===== src/rtl/jtdsp16_pkg.sv =====
// Shared definitions for the jtdsp16 program-ROM arbiter: owner ids,
// arbiter FSM states and default parameter values.
package jtdsp16_pkg;

  typedef enum logic [1:0] {
    OWN_TBL   = 2'd0,
    OWN_FETCH = 2'd1,
    OWN_DBG   = 2'd2,
    OWN_PF    = 2'd3
  } owner_e;

  typedef enum logic [1:0] {
    ST_IDLE   = 2'd0,
    ST_ACCESS = 2'd1,
    ST_GAP    = 2'd2
  } state_e;

  localparam logic [15:0]  DUMMY_DEF   = 16'hFFFF;
  localparam int unsigned  TIMEOUT_DEF = 63;

endpackage


===== src/rtl/jtdsp16_rom_slot.sv =====
// One cached ROM word: tag/valid/data registers plus the combinational
// "word valid for the address currently requested" compare.
module jtdsp16_rom_slot (
  input  logic        clk_i,
  input  logic        rst_i,
  input  logic        load_i,
  input  logic        clr_i,
  input  logic [15:0] tag_i,
  input  logic [15:0] data_i,
  input  logic        req_i,
  input  logic [15:0] addr_i,
  output logic        ok_o,
  output logic [15:0] data_o
);

  logic        valid_q;
  logic [15:0] tag_q;
  logic [15:0] data_q;

  // Capture a returned word under its tag; clear only drops validity.
  always_ff @(posedge clk_i or posedge rst_i) begin
    if (rst_i) begin
      valid_q <= 1'b0;
      tag_q   <= '0;
      data_q  <= '0;
    end else if (clr_i) begin
      valid_q <= 1'b0;
    end else if (load_i) begin
      valid_q <= 1'b1;
      tag_q   <= tag_i;
      data_q  <= data_i;
    end
  end

  assign ok_o   = req_i && valid_q && (addr_i == tag_q);
  assign data_o = data_q;

endmodule


===== src/rtl/jtdsp16_rom_arb.sv =====
// Program-ROM port arbiter for jtdsp16: table > fetch > debug, one access
// at a time, one idle cycle of mem_cs between accesses, timeout with a
// dummy word. Define JTDSP16_ROM_PREFETCH_EN to add a sequential
// instruction prefetch slot.
module jtdsp16_rom_arb
  import jtdsp16_pkg::*;
#(
  parameter int unsigned TIMEOUT = TIMEOUT_DEF,
  parameter logic [15:0] DUMMY   = DUMMY_DEF
) (
  input  logic        clk,
  input  logic        rst,
  input  logic        fetch_req,
  input  logic [15:0] fetch_addr,
  output logic [15:0] fetch_dout,
  output logic        fetch_ok,
  input  logic        tbl_req,
  input  logic [15:0] tbl_addr,
  output logic [15:0] tbl_dout,
  output logic        tbl_ok,
  input  logic        dbg_req,
  input  logic [15:0] dbg_addr,
  output logic [15:0] dbg_dout,
  output logic        dbg_ok,
  output logic        stall,
  output logic        mem_cs,
  output logic [15:0] mem_addr,
  input  logic [15:0] mem_data,
  input  logic        mem_ok,
  output logic        tmo_err
);

  localparam logic [5:0] TMO = 6'(TIMEOUT);

  state_e      state_q;
  owner_e      owner_q;
  logic        mem_cs_q;
  logic [15:0] mem_addr_q;
  logic [5:0]  cnt_q;
  logic        tmo_q;

  logic        need_t, need_f, need_d, need_f_dem;
  logic        done;
  logic [15:0] wdata;
  logic        pick_vld;
  owner_e      pick_own;
  logic [15:0] pick_addr;
  logic        ld_tbl, ld_fetch, ld_dbg;
  logic [15:0] f_tag, f_data;

  assign need_t = tbl_req   && !tbl_ok;
  assign need_f = fetch_req && !fetch_ok;
  assign need_d = dbg_req   && !dbg_ok;
  assign stall  = need_f || need_t;

  assign done   = (state_q == ST_ACCESS) && (mem_ok || (cnt_q == TMO));
  assign wdata  = mem_ok ? mem_data : DUMMY;
  assign ld_tbl = done && (owner_q == OWN_TBL);
  assign ld_dbg = done && (owner_q == OWN_DBG);

`ifdef JTDSP16_ROM_PREFETCH_EN
  logic        pf_ok, pf_hit, ld_pf;
  logic [15:0] pf_data;
  logic        pf_pend_q;
  logic [15:0] pf_base_q;

  // A prefetch hit is copied into the fetch slot without touching memory.
  assign pf_hit     = (state_q == ST_IDLE) && need_f && pf_ok;
  assign need_f_dem = need_f && !pf_ok;
  assign ld_pf      = done && (owner_q == OWN_PF);
  assign ld_fetch   = (done && (owner_q == OWN_FETCH)) || pf_hit;
  assign f_tag      = pf_hit ? fetch_addr : mem_addr_q;
  assign f_data     = pf_hit ? pf_data : wdata;

  jtdsp16_rom_slot u_pf (
    .clk_i(clk), .rst_i(rst), .load_i(ld_pf), .clr_i(pf_hit),
    .tag_i(mem_addr_q), .data_i(wdata), .req_i(fetch_req),
    .addr_i(fetch_addr), .ok_o(pf_ok), .data_o(pf_data)
  );

  // Remember the last completed fetch address until its successor is issued.
  always_ff @(posedge clk or posedge rst) begin
    if (rst) begin
      pf_pend_q <= 1'b0;
      pf_base_q <= '0;
    end else begin
      if ((state_q == ST_IDLE) && pick_vld && (pick_own == OWN_PF))
        pf_pend_q <= 1'b0;
      if (ld_fetch) begin
        pf_pend_q <= 1'b1;
        pf_base_q <= f_tag;
      end
    end
  end
`else
  assign need_f_dem = need_f;
  assign ld_fetch   = done && (owner_q == OWN_FETCH);
  assign f_tag      = mem_addr_q;
  assign f_data     = wdata;
`endif

  // Fixed-priority selection of the next access to issue from IDLE.
  always_comb begin
    pick_vld  = 1'b0;
    pick_own  = OWN_TBL;
    pick_addr = '0;
    if (need_t) begin
      pick_vld  = 1'b1;
      pick_own  = OWN_TBL;
      pick_addr = tbl_addr;
    end else if (need_f_dem) begin
      pick_vld  = 1'b1;
      pick_own  = OWN_FETCH;
      pick_addr = fetch_addr;
    end else if (need_d) begin
      pick_vld  = 1'b1;
      pick_own  = OWN_DBG;
      pick_addr = dbg_addr;
`ifdef JTDSP16_ROM_PREFETCH_EN
    end else if (pf_pend_q) begin
      pick_vld  = 1'b1;
      pick_own  = OWN_PF;
      pick_addr = pf_base_q + 16'd1;
`endif
    end
  end

  // Access sequencer: IDLE issues, ACCESS waits for data or timeout, GAP idles cs.
  always_ff @(posedge clk or posedge rst) begin
    if (rst) begin
      state_q    <= ST_IDLE;
      owner_q    <= OWN_TBL;
      mem_cs_q   <= 1'b0;
      mem_addr_q <= '0;
      cnt_q      <= '0;
      tmo_q      <= 1'b0;
    end else begin
      case (state_q)
        ST_IDLE: begin
          if (pick_vld) begin
            mem_addr_q <= pick_addr;
            owner_q    <= pick_own;
            mem_cs_q   <= 1'b1;
            cnt_q      <= '0;
            state_q    <= ST_ACCESS;
          end
        end
        ST_ACCESS: begin
          if (mem_ok || (cnt_q == TMO)) begin
            mem_cs_q <= 1'b0;
            state_q  <= ST_GAP;
            if (!mem_ok) tmo_q <= 1'b1;
          end else begin
            cnt_q <= cnt_q + 6'd1;
          end
        end
        ST_GAP:  state_q <= ST_IDLE;
        default: state_q <= ST_IDLE;
      endcase
    end
  end

  jtdsp16_rom_slot u_tbl (
    .clk_i(clk), .rst_i(rst), .load_i(ld_tbl), .clr_i(1'b0),
    .tag_i(mem_addr_q), .data_i(wdata), .req_i(tbl_req),
    .addr_i(tbl_addr), .ok_o(tbl_ok), .data_o(tbl_dout)
  );

  jtdsp16_rom_slot u_fetch (
    .clk_i(clk), .rst_i(rst), .load_i(ld_fetch), .clr_i(1'b0),
    .tag_i(f_tag), .data_i(f_data), .req_i(fetch_req),
    .addr_i(fetch_addr), .ok_o(fetch_ok), .data_o(fetch_dout)
  );

  jtdsp16_rom_slot u_dbg (
    .clk_i(clk), .rst_i(rst), .load_i(ld_dbg), .clr_i(1'b0),
    .tag_i(mem_addr_q), .data_i(wdata), .req_i(dbg_req),
    .addr_i(dbg_addr), .ok_o(dbg_ok), .data_o(dbg_dout)
  );

  assign mem_cs   = mem_cs_q;
  assign mem_addr = mem_addr_q;
  assign tmo_err  = tmo_q;

endmodule


===== config.mk =====
export PLATFORM = asap7
export DESIGN_NAME = jtdsp16_rom_arb
export DESIGN_NICKNAME = d
export VERILOG_FILES = /design/src/rtl/jtdsp16_pkg.sv /design/src/rtl/jtdsp16_rom_slot.sv /design/src/rtl/jtdsp16_rom_arb.sv
export SDC_FILE = /design/constraint.sdc
export NUM_CORES = 1
export LEC_CHECK = 0
export BUFFER_PORTS_ARGS = -buffer_cell BUFx2_ASAP7_75t_R
export CAP_MARGIN = 10
export CORE_ASPECT_RATIO = 0.75
export CORE_MARGIN = 1
export CORE_UTILIZATION = 51
export CORNER = BC
export CTS_CLUSTER_SIZE = 24
export DETAILED_ROUTE_END_ITERATION = 8
export MAX_ROUTING_LAYER = M5
export PLACE_DENSITY_LB_ADDON = 0.15
export RECOVER_POWER = 50
export SYNTH_ARGS = -nofsm -noshare
export SYNTH_HDL_FRONTEND = slang
export SYNTH_SLANG_ARGS = --single-unit

===== constraint.sdc =====
# times in ps, capacitances in fF
create_clock -name clk -period 290 [get_ports clk]
set_clock_uncertainty 10 [all_clocks]
set_input_delay 43.5 -clock clk [delete_from_list [all_inputs] [get_ports clk]]
set_output_delay 43.5 -clock clk [all_outputs]
set_load 2 [all_outputs]

# Word level (Yosys, flattened, before mapping)
# Cells that the tools add are included.
# word_totals
reg_bits	127
word_cells	72
# classes
addsub	1
eq_ne	10
n_mux	19
bitwise_logic	1
n_reduce_logical	26
# op_table
cell	count
$mux 16	4
$eq 16x16->1	3
$logic_and 1x1->1	13
$mux 6	2
$pmux 6 s2	1
$mux 2	5
$reduce_and 3->1	3
$add 6x1->6 const B	1
$eq 6x6->1 const B	1
$mux 1	5
$eq 2x1->1 const B	2
$logic_not 2->1	2
$ne 2x2->1 const B	2
$pmux 2 s2	1
$reduce_and 2->1	2
$logic_not 1->1	3
$eq 2x2->1 const B	1
$logic_or 1x1->1	2
$ne 2x1->1 const B	1
$pmux 1 s2	1
$reduce_bool 2->1	1
$not 1->1	1

# Longest topological paths before layout
# Gate-level depths: netlist of run 1.
# logic_depth
word_depth	9
mapped_depth	9

# Hierarchy
# A second synthesis of run 1 with hierarchy kept.
# hier_totals
hier_cells	632
area_unflattened_um2	96.286
# modules_own_cells
module	n_inst	cells_each	area_per_inst_um2	seq_area_each_um2
jtdsp16_rom_slot	3	149	23.678	12.510
jtdsp16_rom_arb	1	185	25.253	10.614

# Worst setup path after synthesis of run 1
# OpenSTA, ideal clock, no wires.
# synth_path
path_type	register to register
start	register cnt_q[0]
end	register u_dbg.tag_q[0]
setup_ps	14.7
arrival_time_ps	232.6
required_time_ps	265.3
setup_slack_ps	32.7
stages_incl_launch_ff	10
n_path_buf	2
synth_period_minus_slack_ps	257.3
path_cell_list	DFFASRHQNx1 -> OR3x1 -> OR3x1 -> OA21x2 -> OR2x6 -> OR3x1 -> BUFx6f -> BUFx6f -> NAND2x1 -> OA21x2
# synth_via
elab_chain_cells	4
# synth_lines
item	line	rtl
from (decl)	jtdsp16_rom_arb.sv:39	logic [5:0] cnt_q;
from (signal assigned)	jtdsp16_rom_arb.sv:154	cnt_q <= cnt_q + 6'd1;
$eq 6x6->1	jtdsp16_rom_arb.sv:56	assign done = (state_q == ST_ACCESS) && (mem_ok || (cnt_q == TMO));
$logic_or 1x1->1	jtdsp16_rom_arb.sv:56	
$logic_and 1x1->1	jtdsp16_rom_arb.sv:56	
$logic_and 1x1->1	jtdsp16_rom_arb.sv:59	assign ld_dbg = done && (owner_q == OWN_DBG);
to (signal assigned)	jtdsp16_rom_slot.sv:30	tag_q <= tag_i;
to (decl)	jtdsp16_rom_slot.sv:17	logic [15:0] tag_q;
# Every way passes these cells.
# A chain may end at the register's enable or synchronous reset.

# Final worst setup path of run 1
# layout_path
start	register u_fetch.tag_q[14]
end	output port stall
# layout_via
elab_chain_cells	5
# layout_lines
item	line	rtl
from (decl)	jtdsp16_rom_slot.sv:17	
from (signal assigned)	jtdsp16_rom_slot.sv:30	
$eq 16x16->1	jtdsp16_rom_slot.sv:35	assign ok_o = req_i && valid_q && (addr_i == tag_q);
$logic_and 1x1->1	jtdsp16_rom_slot.sv:35	
$logic_not 1->1	jtdsp16_rom_arb.sv:52	assign need_f = fetch_req && !fetch_ok;
$logic_and 1x1->1	jtdsp16_rom_arb.sv:52	
$logic_or 1x1->1	jtdsp16_rom_arb.sv:54	assign stall = need_f || need_t;
to (decl)	jtdsp16_rom_arb.sv:25	output logic stall,
# Every way passes these cells.

==> results of run 1 <==
## area by class of cell
cell class	instances	area (um^2)
Multi-Input combinational cell	379	40.15
Clock inverter	11	0.9477
Fill cell	996	63.86
Timing Repair Buffer	182	14.03
Tie cell	127	5.555
Clock buffer	21	4.141
Inverter	85	3.732
Tap cell	86	2.508
Sequential cell	127	48.14
## placed cells by master, fill, tap and decap left out, types with 3 or more instances in the layout
master	instances
BUFx3	22
OR3x1	53
INVx1	84
OAI21x1	6
BUFx6f	6
XNOR2x2	6
NAND2x1	59
OR4x1	5
AO21x2	8
OAI22x1	4
AND3x1	5
BUFx10	16
AO221x1	16
OA21x2	118
AND2x2	7
AO21x1	14
XOR2x2	29
BUFx2	155
INVx5	3
BUFx12	3
TIEHIx1	127
DFFASRHQNx1	127
NOR2x1	19
AND4x1	7
INVx4	4
INVx3	4
## worst max-delay path, delay by kind of cell (launching register included)
| family | cells | cell delay (ps) |
|---|---|---|
| compound gates | 1 | 12 |
| xor+xnor | 1 | 27 |
| buf+inv | 1 | 13 |
| flops | 1 | 45 |
| simple gates | 3 | 76 |
## Yosys cell counts
| master | number | area [um^2] |
|---|---|---|
| AND4x1 | 7 | 0.7144 |
| INVx2 | 1 | 0.05832 |
| AOI21x1 | 2 | 0.2333 |
| OAI21x1 | 6 | 0.6998 |
| AOI22x1 | 1 | 0.1458 |
| AO21x2 | 8 | 0.8165 |
| BUFx12f | 1 | 0.2624 |
| AND3x1 | 5 | 0.4374 |
| AO21x1 | 14 | 1.225 |
| NOR2x1 | 19 | 1.662 |
| AOI211x1 | 1 | 0.1750 |
| AND5x1 | 1 | 0.1166 |
| AO222x2 | 1 | 0.1750 |
| BUFx6f | 11 | 1.604 |
| BUFx3 | 12 | 1.050 |
| XNOR2x2 | 6 | 0.9623 |
| NAND2x1 | 59 | 5.161 |
| OA31x2 | 1 | 0.2187 |
| AO32x1 | 2 | 0.2333 |
| OA22x2 | 2 | 0.2916 |
| OA222x2 | 1 | 0.1750 |
| OR2x6 | 1 | 0.1750 |
| AO22x1 | 1 | 0.1312 |
| NAND3x1 | 1 | 0.1604 |
| OR5x1 | 1 | 0.1166 |
| XNOR2x1 | 1 | 0.1750 |
| TIEHIx1 | 1 | 0.04374 |
| OR3x2 | 2 | 0.2041 |
| OR3x1 | 53 | 4.636 |
| DFFASRHQNx1 | 127 | 48.14 |
| OA21x2 | 118 | 12.04 |
| AND3x2 | 2 | 0.2041 |
| XOR2x2 | 29 | 4.651 |
| AO221x1 | 16 | 2.333 |
| AND2x2 | 7 | 0.6124 |
| BUFx4f | 1 | 0.1166 |
| OR2x2 | 2 | 0.1750 |
| BUFx2 | 8 | 0.5832 |
| OR4x1 | 5 | 0.5103 |
| OAI22x1 | 4 | 0.5832 |
| INVx1 | 84 | 3.674 |
## power by group through the flow
stage | Clock, mW | Sequential, mW | Combinational [mW]
after global placement | 0 | 1.37 | 1.59
after CTS | 0.723 | 1.36 | 1.64
after floorplan | 0 | 1.36 | 1.29
after global routing | 0.745 | 1.38 | 1.72
final | 0.719 | 1.36 | 1.65
after detailed placement | 0 | 1.38 | 1.60
## repair_timing
item | in CTS | in global routing
pin swaps | 4 | 2
endpoints found under the setup margin | 1 | 2
endpoints found under the hold margin | 37 | 19
gates cloned | 0 | 0
resized for setup | 3 | 0
setup buffers | 9 | 1
hold buffers | 3 | 12
## flip-flops by register name, indices dropped and copies added (netlist names), 6 cells and up
name and flops:
cnt_q 6, mem_addr 16, u_dbg.data_o 16, u_dbg.tag_q 16, u_fetch.data_o 16, u_fetch.tag_q 16
u_tbl.data_o 16, u_tbl.tag_q 16
## path summary, 6_finish.rpt
check	start	to	slack [ps]
setup reg to reg	cnt_q[2]$_DFFE_PP0P_	u_dbg.tag_q[15]$_DFFE_PP0P_	8
hold reg to reg	u_tbl.valid_q$_DFFE_PP0P_	u_tbl.valid_q$_DFFE_PP0P_	28
min in group asynchronous	rst	u_dbg.tag_q[10]$_DFFE_PP0P_	50
max in group asynchronous	rst	mem_addr[6]$_DFFE_PP0P_	70
setup / recovery	u_fetch.tag_q[14]$_DFFE_PP0P_	stall	-0.1
hold / removal	mem_data[14]	u_tbl.data_o[14]$_DFFE_PP0P_	2
## per-layer routing
metal / vias up / global-route usage
M7: - / -
M6: 0 / -
M5: 0 / 0.02963
M4: 113 / 0.04322
M3: 630 / 0.1946
M2: 3922 / 0.2920
M1: 2550 / -
## cells by family after synthesis
group                     share of synthesized area
other                                     0.0004571
buffers and inverters                       0.07679
xor gates and xnor gates                    0.06049
and+or+nand+nor                              0.1556
DFF                                          0.5031
AOI/OAI and AO/OA                            0.2036
## per-stage QoR
| stage | cell area [um^2] | util | setup WS, ps | std cells | power [mW] |
|---|---|---|---|---|---|
| 3_3_place_gp | 112.2 | 0.6131 | 19.28 | 961 | 2.963 |
| 2_1_floorplan | 101.2 | - | 0.3761 | 751 | 2.654 |
| 6_report | 119.2 | 0.6512 | -0.1214 | 1018 | 3.728 |
| 3_5_place_dp | 112.2 | 0.6131 | 16.56 | 961 | 2.978 |
| 4_1_cts | 118.4 | 0.6469 | -1.517 | 1005 | 3.727 |
| 5_1_grt | 119.2 | 0.6512 | -5.959 | 1018 | 3.843 |
==> metrics, run 1 <==
count of input and output buffers 139; part of the power in registers 0.365; area of the die 247.0 um^2; Post-Syn Area per Cell 0.1531 um^2; Worst Setup End Kind primary output; Synth Register Bits 127; share of final-layout standard cells stronger than drive strength 1 0.4238; setup repair after global routing missed its margin true; clock network power share 0.193; synthesis-to-layout area growth 24.58%; final-layout worst hold slack 1.580 ps; clock transition time at the flip-flop clock pins of the worst setup and hold paths 12 ps; tightest slew margin relative to the limit 0.2708; post-layout net count 989; M3 WL 984 um; Seq/Total Area, Yosys 0.5031; leakage power figure 61.27 nW; floorplan row count 43; top-level port count 140; shortest clock period the worst path allows after layout 290.1 ps; maximum net fanout on the critical path 2; outcome finished, violations left; post-synthesis instance area 95.69 um^2; maximum frequency from static timing analysis 3.447 GHz; Max clock buf depth 2; pwr/cell area 31280 nW/um^2; CTS tree built; vias 7215; count of final setup violators 1; count of antenna diodes in the layout 0; Int Pwr 2.472 mW; number of cells on the worst hold path 3; Total Routing Usage GR 0.1466; # H-tree levels 4; DIE WIDTH 17.82 um; vias in the first global route 6562; number of unique standard cell types used by synthesis 41; count of max-cap constraint violations 0; net switching power 1.256 mW; fraction of the cycle the final worst path needs 1.000; M2 layer wirelength in the final routing 851 um; pin slew with the least headroom to its limit 233.3 ps; DRT iter0 DRCs 194; Gate Count Post-Synth 625; overall routed net length 2264 um; count of unresolved DRC violations after routing 0; wire length per cell 2.224 um; Pins Over Slew Limit 0; placeable core region 183.1 um^2; final estimated routing congestion in global placement 0.7019; Synthesis Warnings 1; top layer reached by signal wires M5; clock sink count 127; Sw Ratio 0.3369; global-route wire length before repair 3521 um; worst r2r path cells 8; Sum Neg Setup Slack -0.1214 ps; data required time at the worst endpoint 237 ps; latest clock arrival within the worst-skew pair 63 ps; crit start category flop; Num CTS Buffers 17; Setup WS post-layout -0.1214 ps; library cell used as clock root buffer BUFx4; total congestion overflow after global routing 0; critical path's slowest cell DFFASRHQNx1; CP Class reg -> out; detailed-routed wire length on M4 344 um; class of the tightest hold or removal check in -> reg; effective utilization at floorplan 0.5227; arrival time worst endpoint 237 ps; DIE HEIGHT 13.86 um; IR drop worst, VDD 14.76 mV; Slowest Stage Delay on Critical Path 45 ps; final hold violation count 0; list of cells traversed by the critical path XOR2x2, AND4x1, AND5x1, AOI21x1, OR2x2, BUFx6f; Final HPWL DP 1651 um; antenna viol nets, final 0; failing checks setup timing; via density per instance 7.087; proportion of power drawn by combinational gates 0.442; Initial DRT Pass Iterations 4; largest net degree at the start of global routing 53
Power figures use the tool's default switching activity.
==> inputs of run 2 (changes only) <==
--- a/config.mk
+++ b/config.mk
@@ -9,13 +9,14 @@
 export CAP_MARGIN = 10
 export CORE_ASPECT_RATIO = 0.75
 export CORE_MARGIN = 1
-export CORE_UTILIZATION = 51
+export CORE_UTILIZATION = 45
 export CORNER = BC
 export CTS_CLUSTER_SIZE = 24
 export DETAILED_ROUTE_END_ITERATION = 8
 export MAX_ROUTING_LAYER = M5
 export PLACE_DENSITY_LB_ADDON = 0.15
 export RECOVER_POWER = 50
+export SLEW_MARGIN = 20
 export SYNTH_ARGS = -nofsm -noshare
 export SYNTH_HDL_FRONTEND = slang
 export SYNTH_SLANG_ARGS = --single-unit
==> metrics, run 2 (synthesized netlist as in run 1, its figures left out) <==
Sum Neg Setup Slack -2.441 ps (-2.320 ps); vias 7238 (+0.32%); latest clock arrival within the worst-skew pair 63 ps (about the same); top-level port count 140 (unchanged); leakage power figure 60.83 nW (-0.72%); DRT iter0 DRCs 169 (-13%); placeable core region 208.6 um^2 (+14%); maximum frequency from static timing analysis 3.419 GHz (-0.79%); Final Core Density 0.5730 (-0.07812); via density per instance 7.089 (about the same); CP delay by family, top simple AND/OR/NAND/NOR gates; commonest non-fill, non-tap cells in the layout BUFx2 (156), DFFASRHQNx1 (127), TIEHIx1 (127), OA21x2 (118), INVx1 (84); area of the die 275.6 um^2 (+12%); number of placed instances, taps included 966 (+0.52%); count of max-cap constraint violations 1 (+1); most common cell after layout, fill and taps aside BUFx2; Initial DRT Pass Iterations 4 (unchanged); clock transition time at the flip-flop clock pins of the worst setup and hold paths 13 ps (about the same); final hold violation count 0 (unchanged); DIE WIDTH 18.84 um (+5.7%); arrival time worst endpoint 239 ps (+2 ps); Crit path buffers/inverters 1 (unchanged); count of final setup violators 1 (unchanged); count of input and output buffers 139 (unchanged); IR drop worst, VDD 7.062 mV (-52%); Num CTS Buffers 17 (unchanged); CTS tree built; Worst Setup End Kind primary output; outcome finished, violations left; maximum net fanout on the critical path 2 (unchanged); total congestion overflow after global routing 0 (unchanged); global-route wire length before repair 3499 um (-0.62%); wire length per cell 2.264 um (+1.8%); fraction of the cycle the final worst path needs 1.008 (+0.007999); effective utilization at floorplan 0.4588 (-0.06394); share of final-layout standard cells stronger than drive strength 1 0.4230 (-0.0007842); # H-tree levels 4 (unchanged); DIE HEIGHT 14.63 um (+5.5%); count of unresolved DRC violations after routing 0 (unchanged); setup repair after global routing missed its margin true; list of cells traversed by the critical path XOR2x2, AND4x1, AND5x1, AOI21x1, OR2x2, BUFx6f; post-layout net count 986 (-0.30%); final estimated routing congestion in global placement 0.6709 (-4.4%); clock sink count 127 (unchanged); failing checks capacitance limit, setup timing; Setup WS post-layout -2.441 ps (-2.320 ps); post-layout instance count excluding filler cells 1021 (+0.29%); count of antenna diodes in the layout 0 (unchanged); tightest slew margin relative to the limit 0.02564 (-0.2451); critical path's slowest cell DFFASRHQNx1; Post-Place Setup Slack 26.61 ps (+10.05 ps); Slowest Stage Delay on Critical Path 45 ps (about the same); shortest clock period the worst path allows after layout 292.4 ps (+2.320 ps); pin slew with the least headroom to its limit 311.8 ps (+78.44 ps); largest net degree at the start of global routing 50 (-5.7%); synthesis-to-layout area growth 24.91%; data required time at the worst endpoint 237 ps (about the same); final-layout worst hold slack 2.307 ps (+0.7276 ps); Pins Over Slew Limit 0 (unchanged); vias in the first global route 6321 (-3.7%); crit start category flop; class of the tightest hold or removal check in -> reg; Max clock buf depth 2 (unchanged); Final HPWL DP 1734 um (+5.1%); Total Routing Usage GR 0.1333 (-0.01330); floorplan row count 46 (+7.0%); pwr/cell area 31120 nW/um^2 (-0.49%); overall routed net length 2312 um (+2.1%); antenna viol nets, final 0 (unchanged); CP Class reg -> out; library cell used as clock root buffer BUFx4
-- run 2: cell types whose count changed in the layout (fill, tap and decap cells not counted), sizes merged --
cell / before / now
CKINVDC: 0 / 2
INV: 96 / 95
BUF: 203 / 199
-- run 2: cell type report --
cell class	instances	area, um^2
fillers	1132	89.05
flip-flops and latches	127	48.14
multi-input cells	379	40.21
repair buffers	179	13.75
tie cells	127	5.555
clock buffers	20	3.849
inverters	85	3.732
well taps	92	2.683
clock inverters	12	1.604
-- run 2: worst reg2reg max path: stages, from the launching register on --
cell and delay [ps]:
DFFASRHQNx1 51, OR3x1 33, OR3x1 26, OA21x2 22, OR2x6 22, OR3x1 26
BUFx6f 20, NAND2x1 40, OA21x2 18
-- run 2: timing repair --
item                                    4_1_cts  5_1_grt
resized for setup                             3        1
pin swaps                                     4        3
setup buffers                                 8        1
hold buffers                                  6        8
endpoints found under the hold margin        28       10
endpoints found under the setup margin        1        2
cloned                                        0        0
-- run 2: per-layer routing --
| layer | global-route usage | vias to the layer above | routed length, um |
|---|---|---|---|
| M7 | - | - | 0 |
| M6 | - | 0 | 0 |
| M5 | 0.02902 | 0 | 92 |
| M4 | 0.03875 | 116 | 328 |
| M3 | 0.1770 | 587 | 981 |
| M2 | 0.2612 | 3992 | 909 |
| M1 | - | 2543 | - |
-- run 2: final timing paths --
check	from	end	slack, ps	cells after the start
min in group asynchronous	rst	u_dbg.tag_q[10]$_DFFE_PP0P_	53	3
max reg2reg	cnt_q[2]$_DFFE_PP0P_	u_dbg.tag_q[11]$_DFFE_PP0P_	9	8
max	u_fetch.tag_q[3]$_DFFE_PP0P_	stall	-2	6
min reg2reg	u_tbl.valid_q$_DFFE_PP0P_	u_tbl.valid_q$_DFFE_PP0P_	27	1
min	tbl_addr[10]	mem_addr[10]$_DFFE_PP0P_	2	3
max in group asynchronous	rst	u_fetch.data_o[2]$_DFFE_PP0P_	67	4
-- run 2: power breakdown --
part	leakage, nW	switching, mW	internal [mW]	total (mW)
logic	40.9	0.753	0.894	1.65
clock network	4.56	0.313	0.398	0.710
registers	15.4	0.212	1.15	1.36
-- run 2: metrics by stage --
stage | instance area, um^2 | power [mW]
CTS | 118.9 | 3.721
global route | 119.5 | 3.831
detailed placement | 112.3 | 2.986
floorplan | 101.2 | 2.654
global placement | 112.3 | 2.971
finish | 119.5 | 3.720
==> inputs of run 3 (changes only) <==
--- a/config.mk
+++ b/config.mk
@@ -5,7 +5,7 @@
 export SDC_FILE = /design/constraint.sdc
 export NUM_CORES = 1
 export LEC_CHECK = 0
-export BUFFER_PORTS_ARGS = -buffer_cell BUFx2_ASAP7_75t_R
+export BUFFER_PORTS_ARGS = -buffer_cell BUFx4_ASAP7_75t_R
 export CAP_MARGIN = 10
 export CORE_ASPECT_RATIO = 0.75
 export CORE_MARGIN = 1
==> constraint.sdc (replaced) <==
# times in ps, capacitances in fF
create_clock -name clk -period 240 [get_ports clk]
set_clock_uncertainty 10 [all_clocks]
set_input_delay 36 -clock clk [delete_from_list [all_inputs] [get_ports clk]]
set_output_delay 36 -clock clk [all_outputs]
set_load 2 [all_outputs]
==> metrics, run 3 (synthesized netlist as in run 1, its figures left out) <==
synthesis-to-layout area growth 44.98%; CP Class reg -> out; crit start category flop; via density per instance 6.964 (-1.8%); Worst Setup End Kind primary output; data required time at the worst endpoint 194 ps (-42 ps); post-layout net count 1099 (+11%); global-route wire length before repair 3960 um (+13%); library cell used as clock root buffer BUFx4; maximum frequency from static timing analysis 3.369 GHz; filler cell count in the final layout 1044 (-7.8%); startpoint of the lowest-slack hold path tbl_addr[6]; Sw Ratio 0.3384 (-0.004933); Pins Over Slew Limit 0 (unchanged); largest net degree at the start of global routing 50 (unchanged); final hold violation count 0 (unchanged); net switching power 1.750 mW (+37%); commonest non-fill, non-tap cells in the layout BUFx4 (136), DFFASRHQNx1 (127), TIEHIx1 (127), OA21x2 (118), INVx1 (84); count of final setup violators 124 (+123); Final Core Density 0.6651 (+0.09206); Crit path buffers/inverters 2 (+1); post-route cell area 138.7 um^2 (+16%); CP delay by family, top simple AND/OR/NAND/NOR gates; Num CTS Buffers 17 (unchanged); fraction of the cycle the final worst path needs 1.237; number of cells on the worst hold path 3 (unchanged); tightest slew margin relative to the limit 0.1230 (+0.09735); setup slack of the worst register-to-register path -23 ps (-33 ps); DIE WIDTH 18.84 um (unchanged); CTS tree built; area of the die 275.6 um^2 (unchanged); clock network power share 0.171 (-0.020); Slowest Stage Delay on Critical Path 46 ps (about the same); class of the tightest hold or removal check in -> reg; Initial DRT Pass Iterations 4 (unchanged); critical path's slowest cell DFFASRHQNx1; DRT iter0 DRCs 199 (+18%); count of antenna diodes in the layout 0 (unchanged); final estimated routing congestion in global placement 0.6896 (+2.8%); overall routed net length 2674 um (+16%); leakage power figure 84.38 nW (+39%); # H-tree levels 4 (unchanged); vias in the first global route 7109 (+12%); Sum Neg Setup Slack -1416 ps (-1413 ps); proportion of power drawn by combinational gates 0.504 (+0.061); post-layout instance count excluding filler cells 1134 (+11%); startpoint of the worst register-to-register path u_dbg.tag_q[1]$_DFFE_PP0P_; most common cell after layout, fill and taps aside BUFx4; pwr/cell area 37270 nW/um^2 (+20%); area used by sequential logic in the layout 48.14 um^2 (unchanged); reg2reg end mem_addr[0]$_DFFE_PP0P_; total placed instance area 121.1 um^2 (+7.9%); outcome finished, violations left; count of unresolved DRC violations after routing 0 (unchanged); top-level port count 140 (unchanged); count of max-cap constraint violations 0 (-1); number of placed instances, taps included 1010 (+4.6%); count of input and output buffers 139 (unchanged); wire length per cell 2.358 um (+4.1%); DIE HEIGHT 14.63 um (unchanged); shortest clock period the worst path allows after layout 296.9 ps; Final HPWL DP 1874 um (+8.1%); Int Pwr 3.421 mW (+40%); maximum net fanout on the critical path 3 (+1); effective utilization at floorplan 0.4588 (unchanged); pin slew with the least headroom to its limit 280.6 ps (-31.15 ps); area of the multi-input gates 44.05 um^2 (+9.5%); Total Routing Usage GR 0.1521 (+0.01888); part of the power in registers 0.325 (-0.042); failing checks setup timing; sink of the worst hold path mem_addr[6]$_DFFE_PP0P_; share of final-layout standard cells stronger than drive strength 1 0.5393 (+0.1163); total congestion overflow after global routing 0 (unchanged); floorplan row count 46 (unchanged); list of cells traversed by the critical path XOR2x2, AND4x1, AND5x1, AOI21x1, BUFx3, OR2x2, BUFx6f; clock transition time at the flip-flop clock pins of the worst setup and hold paths 12 ps (about the same); IR drop worst, VDD 9.240 mV (+31%); placeable core region 208.6 um^2 (unchanged); clock sink count 127 (unchanged); antenna viol nets, final 0 (unchanged); arrival time worst endpoint 251 ps (+12 ps); vias 7897 (+9.1%); worst r2r path cells 9 (+1); Setup WS post-layout -56.85 ps (-54.41 ps); Post-Place Setup Slack -11.74 ps (-38.35 ps); Max clock buf depth 2 (unchanged); latest clock arrival within the worst-skew pair 65 ps (+2 ps); setup repair after global routing missed its margin true
[run 3: worst max path at each step]
stage	from	endpoint	slack, ps	depth (start not counted)
global placement	dbg_addr[15]	cnt_q[4]$_DFFE_PP0P_	-11	9
global route	u_fetch.tag_q[8]$_DFFE_PP0P_	stall	-62	7
finish	u_fetch.tag_q[6]$_DFFE_PP0P_	stall	-57	7
detailed placement	dbg_addr[15]	cnt_q[2]$_DFFE_PP0P_	-12	9
floorplan	cnt_q[0]$_DFFE_PP0P_	u_dbg.tag_q[10]$_DFFE_PP0P_	-16	9
CTS	u_tbl.tag_q[1]$_DFFE_PP0P_	stall	-55	7
[run 3: what timing repair did]
| item | 4_1_cts | 5_1_grt |
|---|---|---|
| endpoints found under the setup margin | 93 | 126 |
| hold buffers | 39 | 13 |
| gates cloned | 10 | 4 |
| setup buffers | 21 | 9 |
| hold endpoints to repair | 92 | 9 |
| gates resized for setup | 60 | 70 |
| pin swaps | 30 | 17 |
[run 3: worst min-delay path: stages]
cell and delay [ps]:
BUFx4 17, OA21x2 18, AO21x2 16
[run 3: per-stage QoR]
stage | hold WS (ps) | total power [mW]
after floorplan | 25.94 | 3.235
after global placement | 27.53 | 3.901
after detailed placement | 28.30 | 3.920
after CTS | 0.06090 | 4.976
after global routing | -0.05746 | 5.305
final | 1.873 | 5.171
[run 3: final cells by class]
cell class	count	area share
multi-input cells	380	0.3175
tie cells	127	0.04004
inverters	85	0.02722
clock buffers	20	0.02890
well taps	92	0.01934
clock inverters	12	0.009774
repair buffers	291	0.2102
flip-flops and latches	127	0.3470
[run 3: routing by layer]
metal | part of all wire | track usage | routed length [um]
M2 | 0.37 | 0.2824 | 1001
M7 | 0 | - | 0
M4 | 0.14 | 0.05302 | 387
M3 | 0.44 | 0.2075 | 1179
M5 | 0.039 | 0.03434 | 105
M6 | 0 | - | 0
[run 3: power groups by stage]
| stage | logic, mW | registers (mW) | clock network (mW) |
|---|---|---|---|
| 3_3_place_gp | 2.25 | 1.65 | 0 |
| 3_5_place_dp | 2.27 | 1.65 | 0 |
| 4_1_cts | 2.44 | 1.64 | 0.887 |
| 2_1_floorplan | 1.59 | 1.64 | 0 |
| 6_report | 2.61 | 1.68 | 0.885 |
| 5_1_grt | 2.69 | 1.70 | 0.915 |
